### src/rtl/host_obi_burst_master_if.sv
// OBI request/grant and response channel bundles shared by the host burst master
// and any OBI responder it talks to.
interface obi_req_if;
    logic        req;
    logic        we;
    logic [3:0]  be;
    logic [31:0] addr;
    logic [31:0] wdata;
    logic        gnt;

    modport master (output req, output we, output be, output addr, output wdata, input gnt);
    modport slave  (input req, input we, input be, input addr, input wdata, output gnt);
endinterface

interface obi_rsp_if;
    logic        rvalid;
    logic [31:0] rdata;

    modport master (output rvalid, output rdata);
    modport slave  (input rvalid, input rdata);
endinterface

### src/rtl/host_obi_burst_master.sv
// OBI burst initiator: one command at a time, one word per OBI transaction,
// strictly one transaction outstanding, valid/ready streams for read and write data.
module host_obi_burst_master #(
    parameter int unsigned LEN_W = 16
) (
    input  logic             clk_i,
    input  logic             rst_ni,
    input  logic             cmd_valid_i,
    output logic             cmd_ready_o,
    input  logic             cmd_we_i,
    input  logic [31:0]      cmd_addr_i,
    input  logic [LEN_W-1:0] cmd_len_i,
    input  logic [3:0]       cmd_be_i,
    input  logic             wdata_valid_i,
    output logic             wdata_ready_o,
    input  logic [31:0]      wdata_i,
    output logic             rdata_valid_o,
    input  logic             rdata_ready_i,
    output logic [31:0]      rdata_o,
    output logic             busy_o,
    output logic             done_o,
    output logic             err_o,
    obi_req_if.master        host_mem_req,
    obi_rsp_if.slave         host_mem_rsp
);

    typedef enum logic [2:0] {
        ST_IDLE  = 3'd0,
        ST_WDATA = 3'd1,
        ST_REQ   = 3'd2,
        ST_RSP   = 3'd3,
        ST_OUT   = 3'd4,
        ST_DONE  = 3'd5
    } state_e;

    localparam logic [LEN_W-1:0] LEN_ZERO = {LEN_W{1'b0}};
    localparam logic [LEN_W-1:0] LEN_ONE  = {{(LEN_W-1){1'b0}}, 1'b1};

    state_e           state_r, state_s;
    logic [31:0]      addr_r, addr_s;
    logic [31:0]      wdata_r, wdata_s;
    logic [31:0]      rdata_r, rdata_s;
    logic             we_r, we_s;
    logic [3:0]       be_r, be_s;
    logic [LEN_W-1:0] rem_r, rem_s;
    logic             err_r, err_s, err_set_s;
    logic             cmd_ready_r, wdata_ready_r, req_r, rdata_valid_r, busy_r, done_r;
    logic             unused_s;

    // Low address bits are dropped: every transfer is word aligned.
    assign unused_s  = ^cmd_addr_i[1:0];
    assign err_set_s = host_mem_rsp.rvalid && (state_r != ST_RSP);

    // Next-state and datapath-register update for the burst sequencer.
    always_comb begin
        state_s = state_r;
        addr_s  = addr_r;
        we_s    = we_r;
        be_s    = be_r;
        wdata_s = wdata_r;
        rdata_s = rdata_r;
        rem_s   = rem_r;
        err_s   = err_r;
        case (state_r)
            ST_IDLE: begin
                if (cmd_valid_i) begin
                    addr_s = {cmd_addr_i[31:2], 2'b00};
                    we_s   = cmd_we_i;
                    be_s   = cmd_be_i;
                    rem_s  = cmd_len_i;
                    err_s  = 1'b0;
                    if (cmd_len_i == LEN_ZERO) begin
                        state_s = ST_DONE;
                    end else if (cmd_we_i) begin
                        state_s = ST_WDATA;
                    end else begin
                        state_s = ST_REQ;
                    end
                end else begin
                    state_s = ST_IDLE;
                end
            end
            ST_WDATA: begin
                if (wdata_valid_i) begin
                    wdata_s = wdata_i;
                    state_s = ST_REQ;
                end else begin
                    state_s = ST_WDATA;
                end
            end
            ST_REQ: begin
                if (host_mem_req.gnt) begin
                    state_s = ST_RSP;
                end else begin
                    state_s = ST_REQ;
                end
            end
            ST_RSP: begin
                if (!host_mem_rsp.rvalid) begin
                    state_s = ST_RSP;
                end else if (!we_r) begin
                    rdata_s = host_mem_rsp.rdata;
                    state_s = ST_OUT;
                end else if (rem_r == LEN_ONE) begin
                    rem_s   = rem_r - LEN_ONE;
                    state_s = ST_DONE;
                end else begin
                    rem_s   = rem_r - LEN_ONE;
                    addr_s  = addr_r + 32'd4;
                    state_s = ST_WDATA;
                end
            end
            ST_OUT: begin
                if (!rdata_ready_i) begin
                    state_s = ST_OUT;
                end else if (rem_r == LEN_ONE) begin
                    rem_s   = rem_r - LEN_ONE;
                    state_s = ST_DONE;
                end else begin
                    rem_s   = rem_r - LEN_ONE;
                    addr_s  = addr_r + 32'd4;
                    state_s = ST_REQ;
                end
            end
            ST_DONE: begin
                state_s = ST_IDLE;
            end
            default: begin
                state_s = ST_IDLE;
            end
        endcase
    end

    // State, datapath and decoded-output registers; outputs are flopped from the next state.
    always_ff @(posedge clk_i or negedge rst_ni) begin
        if (!rst_ni) begin
            state_r       <= ST_IDLE;
            addr_r        <= 32'h0000_0000;
            wdata_r       <= 32'h0000_0000;
            rdata_r       <= 32'h0000_0000;
            we_r          <= 1'b0;
            be_r          <= 4'h0;
            rem_r         <= LEN_ZERO;
            err_r         <= 1'b0;
            cmd_ready_r   <= 1'b1;
            wdata_ready_r <= 1'b0;
            req_r         <= 1'b0;
            rdata_valid_r <= 1'b0;
            busy_r        <= 1'b0;
            done_r        <= 1'b0;
        end else begin
            state_r       <= state_s;
            addr_r        <= addr_s;
            wdata_r       <= wdata_s;
            rdata_r       <= rdata_s;
            we_r          <= we_s;
            be_r          <= be_s;
            rem_r         <= rem_s;
            // A stray response outranks the clear on command accept.
            err_r         <= err_s | err_set_s;
            cmd_ready_r   <= (state_s == ST_IDLE);
            wdata_ready_r <= (state_s == ST_WDATA);
            req_r         <= (state_s == ST_REQ);
            rdata_valid_r <= (state_s == ST_OUT);
            busy_r        <= (state_s != ST_IDLE);
            done_r        <= (state_s == ST_DONE);
        end
    end

    assign cmd_ready_o        = cmd_ready_r;
    assign wdata_ready_o      = wdata_ready_r;
    assign rdata_valid_o      = rdata_valid_r;
    assign rdata_o            = rdata_r;
    assign busy_o             = busy_r;
    assign done_o             = done_r;
    assign err_o              = err_r;
    assign host_mem_req.req   = req_r;
    assign host_mem_req.we    = we_r;
    assign host_mem_req.be    = be_r;
    assign host_mem_req.addr  = addr_r;
    assign host_mem_req.wdata = wdata_r;

endmodule
### src/flat_wrapper.sv
// flat-port wrapper written by rule: the top's interface ports become plain ports
module host_obi_burst_master_flat 
#(
    parameter int unsigned LEN_W = 16
)
  (clk_i, rst_ni, cmd_valid_i, cmd_ready_o, cmd_we_i, cmd_addr_i, cmd_len_i, cmd_be_i, wdata_valid_i, wdata_ready_o, wdata_i, rdata_valid_o, rdata_ready_i, rdata_o, busy_o, done_o, err_o, host_mem_req_req, host_mem_req_we, host_mem_req_be, host_mem_req_addr, host_mem_req_wdata, host_mem_req_gnt, host_mem_rsp_rvalid, host_mem_rsp_rdata);
  obi_req_if host_mem_req_i ();
  obi_rsp_if host_mem_rsp_i ();
  input  logic clk_i;
  input  logic rst_ni;
  input  logic cmd_valid_i;
  output logic cmd_ready_o;
  input  logic cmd_we_i;
  input  logic [31:0] cmd_addr_i;
  input  logic [LEN_W-1:0] cmd_len_i;
  input  logic [3:0] cmd_be_i;
  input  logic wdata_valid_i;
  output logic wdata_ready_o;
  input  logic [31:0] wdata_i;
  output logic rdata_valid_o;
  input  logic rdata_ready_i;
  output logic [31:0] rdata_o;
  output logic busy_o;
  output logic done_o;
  output logic err_o;
  output wire logic [$bits(host_mem_req_i.req)-1:0] host_mem_req_req;
  output wire logic [$bits(host_mem_req_i.we)-1:0] host_mem_req_we;
  output wire logic [$bits(host_mem_req_i.be)-1:0] host_mem_req_be;
  output wire logic [$bits(host_mem_req_i.addr)-1:0] host_mem_req_addr;
  output wire logic [$bits(host_mem_req_i.wdata)-1:0] host_mem_req_wdata;
  input wire logic [$bits(host_mem_req_i.gnt)-1:0] host_mem_req_gnt;
  input wire logic [$bits(host_mem_rsp_i.rvalid)-1:0] host_mem_rsp_rvalid;
  input wire logic [$bits(host_mem_rsp_i.rdata)-1:0] host_mem_rsp_rdata;
  assign host_mem_req_req = host_mem_req_i.req;
  assign host_mem_req_we = host_mem_req_i.we;
  assign host_mem_req_be = host_mem_req_i.be;
  assign host_mem_req_addr = host_mem_req_i.addr;
  assign host_mem_req_wdata = host_mem_req_i.wdata;
  assign host_mem_req_i.gnt = host_mem_req_gnt;
  assign host_mem_rsp_i.rvalid = host_mem_rsp_rvalid;
  assign host_mem_rsp_i.rdata = host_mem_rsp_rdata;
  host_obi_burst_master #(.LEN_W(LEN_W)) u_core (.clk_i(clk_i), .rst_ni(rst_ni), .cmd_valid_i(cmd_valid_i), .cmd_ready_o(cmd_ready_o), .cmd_we_i(cmd_we_i), .cmd_addr_i(cmd_addr_i), .cmd_len_i(cmd_len_i), .cmd_be_i(cmd_be_i), .wdata_valid_i(wdata_valid_i), .wdata_ready_o(wdata_ready_o), .wdata_i(wdata_i), .rdata_valid_o(rdata_valid_o), .rdata_ready_i(rdata_ready_i), .rdata_o(rdata_o), .busy_o(busy_o), .done_o(done_o), .err_o(err_o), .host_mem_req(host_mem_req_i), .host_mem_rsp(host_mem_rsp_i));
endmodule
### config.mk
export PLATFORM = ihp-sg13g2
export DESIGN_NAME = host_obi_burst_master_flat
export DESIGN_NICKNAME = d
export VERILOG_FILES = /design/src/rtl/host_obi_burst_master_if.sv /design/src/rtl/host_obi_burst_master.sv /design/src/flat_wrapper.sv
export SDC_FILE = /design/constraint.sdc
export NUM_CORES = 1
export LEC_CHECK = 0
export BUFFER_PORTS_ARGS = -buffer_cell sg13g2_buf_2
export CORE_MARGIN = 22
export CORE_UTILIZATION = 47
export DETAILED_ROUTE_END_ITERATION = 10
export PLACE_DENSITY = 0.88
export RECOVER_POWER = 25
export SKIP_LAST_GASP = 1
export SLEW_MARGIN = 40
export SYNTH_ARGS = -nofsm -noshare
export SYNTH_HDL_FRONTEND = slang
export SYNTH_SLANG_ARGS = --single-unit
### constraint.sdc
create_clock -name clk_i -period 1.4 [get_ports clk_i]
set_clock_uncertainty 0.2 [all_clocks]
set_input_delay 0.14 -clock clk_i [delete_from_list [all_inputs] [get_ports clk_i]]
set_output_delay 0.14 -clock clk_i [all_outputs]
set_load 0.02 [all_outputs]
==> results.cfg, run 1 <==
[sta]
period_minus_slack_ps = 1520
fin_crit_sh_pct = 109
setup_violations = 37
drv_fanout = 1
max_freq_mhz = 656
rsz0062_at_grt = true
drv_slew = 0
slew_headroom_pct = 89.3
finalHoldViolations = 0
worst_slack_ps = -125
worst_pin_slew_ps = 268
setup_tns_ps = -2750

[drt]
antenna_left = 0
avgRoutedWirePerCell_um = 33.9
vias = 7581
drt_pass1_iterations = 5
vias_per_cell = 6.36
drt_wl_total_um = 40400
drc = 0
dr_wl_metal4_um = 3180
route.metal3.wl_um = 17800
metal2Wirelength_um = 19300
drtIter0Drc = 513

[yosys]
synth.area.mux_share_pct = 10.8
synth_commonest_cells = dfrbpq_1 (125), o21ai_1 (71), mux2_1 (70), nand3_1 (42), inv_1 (36)
synth_compound_area_share_pct = 12.0
avgSynthCellArea_sq_um = 18.1
synth_comb_area_leader = simple AND/OR/NAND/NOR gates
ys.flop_type = dfrbpq_1
syn_inst = 649
yosysMostFrequentCell = dfrbpq_1
ys_ff_latch = 125
synth_area_leaders = dfrbpq_1 (52%), mux2_1 (11%), o21ai_1 (5.5%), nand3_1 (3.2%), a22oi_1 (3.0%)
synth_largest_area_cell = dfrbpq_1
yosysSeqAreaShare_pct = 52.2
yosys.area.top_type_share_pct = 52.2
synth_cell_types = 34
synth-xor-area-share_pct = 0
synthSimpleGateAreaFrac_pct = 18.5
synth_warnings = 1
mappedNetlistArea_sq_um = 11700

[final_layout]
num-fill-cells = 874
multi_input_area_sq_um = 4930
drive_gt1_share_pct = 31.3
area_delta_synth_final_pct = 60.1
nets = 1310
n_antenna_cell = 0
seq_area_sq_um = 6160

[worst_setup_path]
crit_fanout = 8
ff2ff_setup_slack_ps = -120
cp-end-kind = register
start_kind = register
arrival_ps = 1520
r2r_end = u_core.host_mem_req.addr[18]$_DFFE_PN0P_
crit_end = u_core.host_mem_req.addr[18]$_DFFE_PN0P_
r2r-start = u_core.rem_r[1]$_DFFE_PN0P_
critPathRequiredTime_ps = 1400
critPathLaunch = u_core.rem_r[1]$_DFFE_PN0P_
r2r_cells = 6
worstSetupPathType = reg2reg

[cts]
cts_buffer_depth = 3
htreeDepth = 5
cts_root_buf = buf_8
cts.sinks = 125
clk_pin_slew_worst_paths_ps = 30
cts_buffers = 49
cts_tree = done
clk_latency_ps = 360

[floorplanning]
start_util_pct = 48.1
die_area_sq_um = 40800
tap_cells = 0
coreArea_sq_um = 24400
die_h_um = 202
fp-row-count = 41
fp.dieW_um = 202
ioPinCount = 232

[run_status]
violations = fanout limit, setup timing
status = finished with violations

[grt]
gr-total-overflow = 0
grt_usage_pct = 12.7
grt_max_degree = 17
antenna_found_initial = 0
grt_pass1_vias = 7443
grt_pass1_wl_um = 58400

[placement]
port_buffers = 227
dp_hpwl_um = 25300
gp_routability_congestion = 0.639

[power]
intPower_mw = 14.0
p_sw_mw = 6.34
pwr-share-seq_pct = 39.7
vdd_drop_max_uv = 12500
power_leakage_nw = 569
pwr-share-comb_pct = 35.9
p_clk_share_pct = 24.4
finalPower_mw = 20.3
power_density_nw_per_um2 = 1080
switching_share_pct = 31.2

[job]
cap_violations = 0

[hold_path]
hp-class = in2reg
-- power by group through the flow --
stage                     Clock, mW  Sequential [mW]  Combinational, mW
after floorplan                   0             8.73               2.81
after global placement            0             7.84               6.50
after detailed placement          0             7.94               6.59
after CTS                      4.87             7.93               6.96
after global routing           5.13             8.15               7.78
final                          4.95             8.06               7.30
-- how the worst min path moves through the flow --
stage,from,endpoint,slack (ps),cells after the start
6_report,host_mem_req_gnt,u_core.state_r[0]$_DFF_PN0_,50,6
5_1_grt,wdata_valid_i,u_core.host_mem_req.wdata[22]$_DFFE_PN0P_,90,5
4_1_cts,host_mem_req_gnt,u_core.done_o$_DFF_PN0_,40,6
3_5_place_dp,u_core.rem_r[13]$_DFFE_PN0P_,u_core.rem_r[13]$_DFFE_PN0P_,90,2
3_3_place_gp,u_core.rem_r[13]$_DFFE_PN0P_,u_core.rem_r[13]$_DFFE_PN0P_,80,2
2_1_floorplan,rst_ni,u_core.busy_o$_DFF_PN0_,40,0
-- cells by family after synthesis --
kind of cell	count (synthesis)
buf+inv	94
mux	70
other cells	1
flops	125
simple gates	219
compound gates	140
-- final cells by class --
type / count / area share (%)
multi-input cells: 429 / 26.2
flip-flops and latches: 125 / 32.8
clock buffers: 54 / 8.20
clock inverters: 3 / 0.0869
inverters: 36 / 1.04
tie cells: 2 / 0.0773
repair buffers: 543 / 31.6
-- placed cells by master, fill, tap and decap left out, drive strengths merged --
cell         instances
and3                 6
nand2b              18
nor2                22
buf                478
and2                15
mux2                70
nor2b                2
nand3               42
a221oi               8
nor3                12
inv                 39
nand2               35
or3                  3
nor4                12
dlygate4sd3        119
or4                 14
a22oi               32
and4                 6
o21ai               71
nand4               19
nand3b               7
tielo                2
a21o                10
a21oi               19
dfrbpq             125
or2                  6
-- sequential cells by signal, indices dropped and copies added, names as in the netlist, 3 cells and up --
| signal | flops |
|---|---|
| u_core.host_mem_req.addr | 30 |
| u_core.state_r | 3 |
| u_core.host_mem_req.wdata | 32 |
| u_core.rdata_o | 32 |
| u_core.rem_r | 16 |
| u_core.host_mem_req.be | 4 |
-- layer usage --
metal / share of wire [%] / global-route usage [%] / up-vias
Metal1: - / - / 3526
Metal2: 48 / 31.2 / 3577
Metal3: 44 / 19.8 / 476
Metal4: 7.9 / 1.13 / 2
Metal5: 0.015 / 0 / -
-- stage by stage --
stage | hold WS (ps) | util (%) | cells | area [sq um] | setup WS (ps)
final | 53.1 | 77.0 | 1192 | 18800 | -125
after global routing | 90.5 | 77.0 | 1192 | 18800 | -205
after CTS | 41.9 | 76.5 | 1187 | 18700 | -102
after detailed placement | 92.7 | 61.6 | 1005 | 15000 | -87.6
after global placement | 81.9 | 61.6 | 1003 | 15000 | -33.7
after floorplan | 35.6 | - | 650 | 11800 | -66.8
-- critical path, stage by stage, from the launching register on --
cell,delay (ps)
dfrbpq_1,220
nor2_1,80
nand4_1,250
buf_2,170
nor3_2,120
nor2_2,130
a221oi_1,200
-- repair_timing --
item | 4_1_cts | 5_1_grt
hold buffers | 119 | 0
gates resized for setup | 13 | 34
endpoints found under the hold margin | 129 | 0
pin swaps | 12 | 15
endpoints found under the setup margin | 48 | 70
setup buffers | 6 | 7
Power figures use the tool's default switching activity.
==> run 2: changes to the inputs <==
--- a/config.mk
+++ b/config.mk
@@ -5,6 +5,7 @@
 export SDC_FILE = /design/constraint.sdc
 export NUM_CORES = 1
 export LEC_CHECK = 0
+export ABC_CLOCK_PERIOD_IN_PS = 1250
 export BUFFER_PORTS_ARGS = -buffer_cell sg13g2_buf_2
 export CORE_MARGIN = 22
 export CORE_UTILIZATION = 47
==> constraint.sdc (replaced) <==
create_clock -name clk_i -period 1.25 [get_ports clk_i]
set_clock_uncertainty 0.2 [all_clocks]
set_input_delay 0.125 -clock clk_i [delete_from_list [all_inputs] [get_ports clk_i]]
set_output_delay 0.125 -clock clk_i [all_outputs]
set_load 0.02 [all_outputs]
==> run 2 against run 1 <==
  * The flow still finishes with violations (fanout limit, setup timing)
  * Critical path depth up 2
  * Design area up 8.7%
  * Count of clock-buffer cells in the layout down 1
  * Setup slack worse by 180 ps
  * Via count up 15%
  * Critical endpoint is now u_core.host_mem_req.addr[27]$_DFFE_PN0P_
  * Flip-flop and latch count unchanged
  * Core utilization up 6.7 points
  * Wire length up 19%
  * Register-to-register slack worse by 180 ps
  * Die area unchanged
==> results.cfg, run 2 (synthesized netlist as in run 1, its figures left out) <==
[run_status]
status = finished with violations
violations = fanout limit, setup timing

[cts]
clk_latency_ps = 370
cts_buffers = 49
cts_buffer_depth = 3
cts_root_buf = buf_8
cts_tree = done
clk_pin_slew_worst_paths_ps = 20
htreeDepth = 5
cts.sinks = 125

[drt]
vias = 8682
drt_pass1_iterations = 5
top_layer = Metal5
drt_wl_total_um = 47900
metal2Wirelength_um = 23500
avgRoutedWirePerCell_um = 37.2
vias_per_cell = 6.74
drc = 0
antenna_left = 0
route.metal3.wl_um = 19200
dr_wl_metal4_um = 4930
drtIter0Drc = 805

[floorplanning]
start_util_pct = 48.1
tap_cells = 0
die_h_um = 202
die_area_sq_um = 40800
fp-row-count = 41
ioPinCount = 232
coreArea_sq_um = 24400
fp.dieW_um = 202

[power]
finalPower_mw = 24.7
power_density_nw_per_um2 = 1210
power_leakage_nw = 511
vdd_drop_max_uv = 14500

[worst_setup_path]
r2r_cells = 8
r2r_end = u_core.host_mem_req.addr[27]$_DFFE_PN0P_
slowest_delay_ps = 200
crit_slowest_cell = nand4_1
arrival_ps = 1600
cp-end-kind = register
critPathRequiredTime_ps = 1290
critPathTopFamily = simple AND/OR/NAND/NOR gates
crit_fanout = 3
crit_buf_inv = 3
r2r-start = u_core.host_mem_req.addr[16]$_DFFE_PN0P_
worstSetupPathType = reg2reg
start_kind = register
cpMostUsedCell = buf_1
worstPathCellList = buf_1 -> and4_1 -> nand4_1 -> buf_2 -> nand2b_2 -> buf_1 -> o21ai_1 -> a22oi_1
ff2ff_setup_slack_ps = -310

[sta]
setup_violations = 145
slew_headroom_pct = 88.1
timing.hold.ws_ps = 30.6
period_minus_slack_ps = 1560
max_freq_mhz = 642
rsz0062_at_grt = true
finalHoldViolations = 0
drv_slew = 0
drv_fanout = 1
worst_pin_slew_ps = 298
setup_tns_ps = -27050
fin_crit_sh_pct = 125
worst_slack_ps = -307

[grt]
grt_usage_pct = 14.0
gr-total-overflow = 0
grt_pass1_wl_um = 64500
grt_pass1_vias = 8025
grt_max_degree = 17
antenna_found_initial = 0

[placement]
dp_slack_ps = -257
dp.cells = 1062
placed_area_sq_um = 15600
port_buffers = 227
dp_hpwl_um = 27100
gp_routability_congestion = 0.644

[final_layout]
fin_util_pct = 83.7
final_cells = 1288
drive_gt1_share_pct = 35.5
area_delta_synth_final_pct = 74.0
n_antenna_cell = 0
nets = 1407
layout_common_cells = buf_2 (262), buf_1 (191), dlygate4sd3_1 (118)
finalInstanceArea_sq_um = 20400
layout_commonest_cell = buf_2
num-fill-cells = 721

[hold_path]
worstHoldEndpoint = u_core.busy_o$_DFF_PN0_
min_from = host_mem_req_gnt
hold_depth = 5
hp-class = in2reg

[job]
cap_violations = 0
-- run 2: changes by cell type in the layout (fill, tap and decap cells not counted), moves of 7 or more --
cell,before,now
buf_8,56,79
buf_16,16,26
buf_1,151,191
a21oi_1,14,7
buf_2,242,262
a21oi_2,5,12
-- run 2: final cells by class --
type | count | area [sq um] | share of cell area [%]
clock inverters | 3 | 16.3 | 0.0800
tie cells | 2 | 14.5 | 0.0711
inverters | 36 | 200 | 0.978
multi-input cells | 429 | 5040 | 24.7
repair buffers | 640 | 7450 | 36.5
flip-flops and latches | 125 | 6160 | 30.2
clock buffers | 53 | 1530 | 7.51
-- run 2: worst max-delay path by stage --
stage                                                          end                                      from  cells after the start
after detailed placement                   u_core.busy_o$_DFF_PN0_               u_core.state_r[0]$_DFF_PN0_                      5
after global placement                     u_core.busy_o$_DFF_PN0_               u_core.state_r[1]$_DFF_PN0_                      5
final                     u_core.host_mem_req.addr[27]$_DFFE_PN0P_  u_core.host_mem_req.addr[16]$_DFFE_PN0P_                      8
after floorplan           u_core.host_mem_req.addr[27]$_DFFE_PN0P_   u_core.host_mem_req.addr[2]$_DFFE_PN0P_                      9
after global routing      u_core.host_mem_req.addr[21]$_DFFE_PN0P_              u_core.rem_r[12]$_DFFE_PN0P_                      7
after CTS                 u_core.host_mem_req.addr[28]$_DFFE_PN0P_               u_core.rem_r[7]$_DFFE_PN0P_                      7
-- run 2: per-layer routing --
metal	global-route usage [%]	vias to the layer above
Metal5	0.101	-
Metal4	1.27	21
Metal3	20.4	721
Metal2	36.4	4221
Metal1	-	3719
-- run 2: timing repair --
action | 4_1_cts | 5_1_grt
hold buffers | 118 | 0
endpoints found under the hold margin | 132 | 0
resized for setup | 61 | 76
setup endpoints to repair | 115 | 110
gates cloned | 0 | 0
pin swaps | 39 | 52
setup buffers | 28 | 29
-- run 2: power breakdown --
group | switching, mW | internal [mW]
Combinational | 5.30 | 4.85
Clock | 1.69 | 3.83
Sequential | 0.918 | 8.16
-- run 2: worst reg2reg max path, delay by kind of cell, from the launching register on --
kind            cells  stage delay (ps)
compound gates      2              230
buf+inv             3              310
flops               1              190
simple gates        3              500
==> run 3: changes to the inputs <==
--- a/config.mk
+++ b/config.mk
@@ -8,9 +8,10 @@
 export ABC_CLOCK_PERIOD_IN_PS = 1250
 export BUFFER_PORTS_ARGS = -buffer_cell sg13g2_buf_2
 export CORE_MARGIN = 22
-export CORE_UTILIZATION = 47
+export CORE_UTILIZATION = 48
+export CTS_BUF_LIST = sg13g2_buf_4
 export DETAILED_ROUTE_END_ITERATION = 10
-export PLACE_DENSITY = 0.88
+export PLACE_DENSITY = 0.9
 export RECOVER_POWER = 25
 export SKIP_LAST_GASP = 1
 export SLEW_MARGIN = 40
==> run 3 against run 2 <==
  * The run still ends with fanout limit, setup timing unresolved
  * Fmax is 2.7% lower
  * Wire length fell by 7.0%
  * Non-clock buffer count increased by 8
  * Design area is 3.3% lower
  * Clock power decreased by 51%
  * Largest cell class unchanged
==> results.cfg, run 3 (synthesized netlist as in run 1, its figures left out) <==
[placement]
gp_routability_congestion = 0.602
dp_hpwl_um = 26400
dp.cells = 1068
port_buffers = 227

[job]
cap_violations = 0

[drt]
dr_wl_metal4_um = 4000
metal2Wirelength_um = 21700
antenna_left = 0
drt_wl_total_um = 44600
drt_pass1_iterations = 5
top_layer = Metal5
vias_per_cell = 6.39
vias = 8300
route.metal3.wl_um = 18800
avgRoutedWirePerCell_um = 34.3
drc = 0
drtIter0Drc = 672

[final_layout]
drive_gt1_share_pct = 35.5
n_antenna_cell = 0
final_cells = 1298
nets = 1415
fin_util_pct = 81.6
area_delta_synth_final_pct = 68.3
layout_commonest_cell = buf_2
layout_common_cells = buf_2 (275), buf_1 (188), dlygate4sd3_1 (119)

[floorplanning]
fp.dieW_um = 200
fp-row-count = 41
coreArea_sq_um = 24200
die_area_sq_um = 40100
ioPinCount = 232
start_util_pct = 48.5
die_h_um = 200
tap_cells = 0

[worst_setup_path]
arrival_ps = 1630
r2r_end = u_core.host_mem_req.addr[17]$_DFFE_PN0P_
critPathLaunch = u_core.host_mem_req.addr[3]$_DFFE_PN0P_
start_kind = register
crit_end = u_core.host_mem_req.addr[17]$_DFFE_PN0P_
crit_fanout = 4
ff2ff_setup_slack_ps = -350
r2r_cells = 7
r2r-start = u_core.host_mem_req.addr[3]$_DFFE_PN0P_
critPathRequiredTime_ps = 1290
worstSetupPathType = reg2reg
cp-end-kind = register

[cts]
cts_tree = done
cts.sinks = 125
clk_pin_slew_worst_paths_ps = 40
clk_latency_ps = 380
cts_buffers = 49
cts_buffer_depth = 3
htreeDepth = 5
cts_root_buf = buf_4

[power]
pwr-share-seq_pct = 41.4
vdd_drop_max_uv = 10900
pwr-share-comb_pct = 46.1
finalPower_mw = 21.7
p_clk_share_pct = 12.5
switching_share_pct = 33.4
power_density_nw_per_um2 = 1100
p_sw_mw = 7.25
intPower_mw = 14.5
power_leakage_nw = 513

[grt]
gr-total-overflow = 0
grt_pass1_vias = 7803
grt_pass1_wl_um = 61000
grt_max_degree = 17
grt_usage_pct = 13.6
antenna_found_initial = 0

[sta]
worst_pin_slew_ps = 250
drv_fanout = 1
fin_crit_sh_pct = 128
drv_slew = 0
max_freq_mhz = 625
timing.hold.ws_ps = 5.47
rsz0062_at_grt = true
slew_headroom_pct = 90.0
period_minus_slack_ps = 1600
worst_slack_ps = -350
finalHoldViolations = 0
setup_violations = 120

[run_status]
status = finished with violations
violations = fanout limit, setup timing

[hold_path]
hp-class = in2reg
-- run 3: changes by cell type in the layout (fill, tap and decap cells not counted), moves of 7 or more --
cell    previous run  this run
buf_4             17        61
buf_8             79        39
buf_2            262       275
buf_16            26        15
inv_1             37        44
-- run 3: metrics by stage --
step	cell area (sq um)	worst slack [ps]	setup TNS [ps]
floorplan	12100	-216	-4340
detailed placement	15700	-261	-15620
global placement	15700	-208	-13580
CTS	19000	-243	-9250
global route	19700	-384	-22220
finish	19700	-350	-14490
-- run 3: cell type report --
| type | instances | area (sq um) |
|---|---|---|
| Inverter | 36 | 198 |
| Clock buffer | 49 | 711 |
| Clock inverter | 9 | 49.0 |
| Sequential cell | 125 | 6170 |
| Tie cell | 2 | 14.5 |
| Fill cell | 762 | 4440 |
| Multi-Input combinational cell | 429 | 5020 |
| Timing Repair Buffer | 648 | 7580 |
-- run 3: routing by layer --
layer   up-vias  global-route usage (%)
Metal4        8                    1.23
Metal5        -                       0
Metal3      579                    20.0
Metal1     3737                       -
Metal2     3976                    35.0
-- run 3: critical path, cell delays in order, from the launching register on --
cell and delay, ps:
dfrbpq_1 190, nand3_1 140, buf_2 140, or4_1 260, buf_1 120, o21ai_1 100
nand3_1 160, a22oi_1 150
-- run 3: worst min path at each step --
stage	from	end	slack, ps	depth (start not counted)
2_1_floorplan	rst_ni	u_core.busy_o$_DFF_PN0_	20	0
3_3_place_gp	u_core.err_o$_DFF_PN0_	u_core.err_o$_DFF_PN0_	100	2
3_5_place_dp	u_core.host_mem_req.wdata[25]$_DFFE_PN0P_	u_core.host_mem_req.wdata[25]$_DFFE_PN0P_	110	1
4_1_cts	host_mem_req_gnt	u_core.wdata_ready_o$_DFF_PN0_	20	5
5_1_grt	host_mem_req_gnt	u_core.state_r[0]$_DFF_PN0_	30	6
6_report	host_mem_req_gnt	u_core.state_r[0]$_DFF_PN0_	5	6
-- run 3: power by group through the flow --
| stage | Clock, mW | Combinational, mW | Sequential [mW] |
|---|---|---|---|
| 5_1_grt | 2.87 | 10.6 | 9.08 |
| 3_3_place_gp | 0 | 7.71 | 8.74 |
| 2_1_floorplan | 0 | 3.43 | 9.80 |
| 3_5_place_dp | 0 | 7.90 | 8.86 |
| 4_1_cts | 2.59 | 8.87 | 8.84 |
| 6_report | 2.72 | 10.0 | 8.98 |
-- run 3: what timing repair did --
action,CTS,global route
resized for setup,69,58
cloned,0,0
hold buffers,119,0
setup endpoints to repair,118,120
hold endpoints to repair,134,0
pin swaps,36,46
setup buffers,24,36
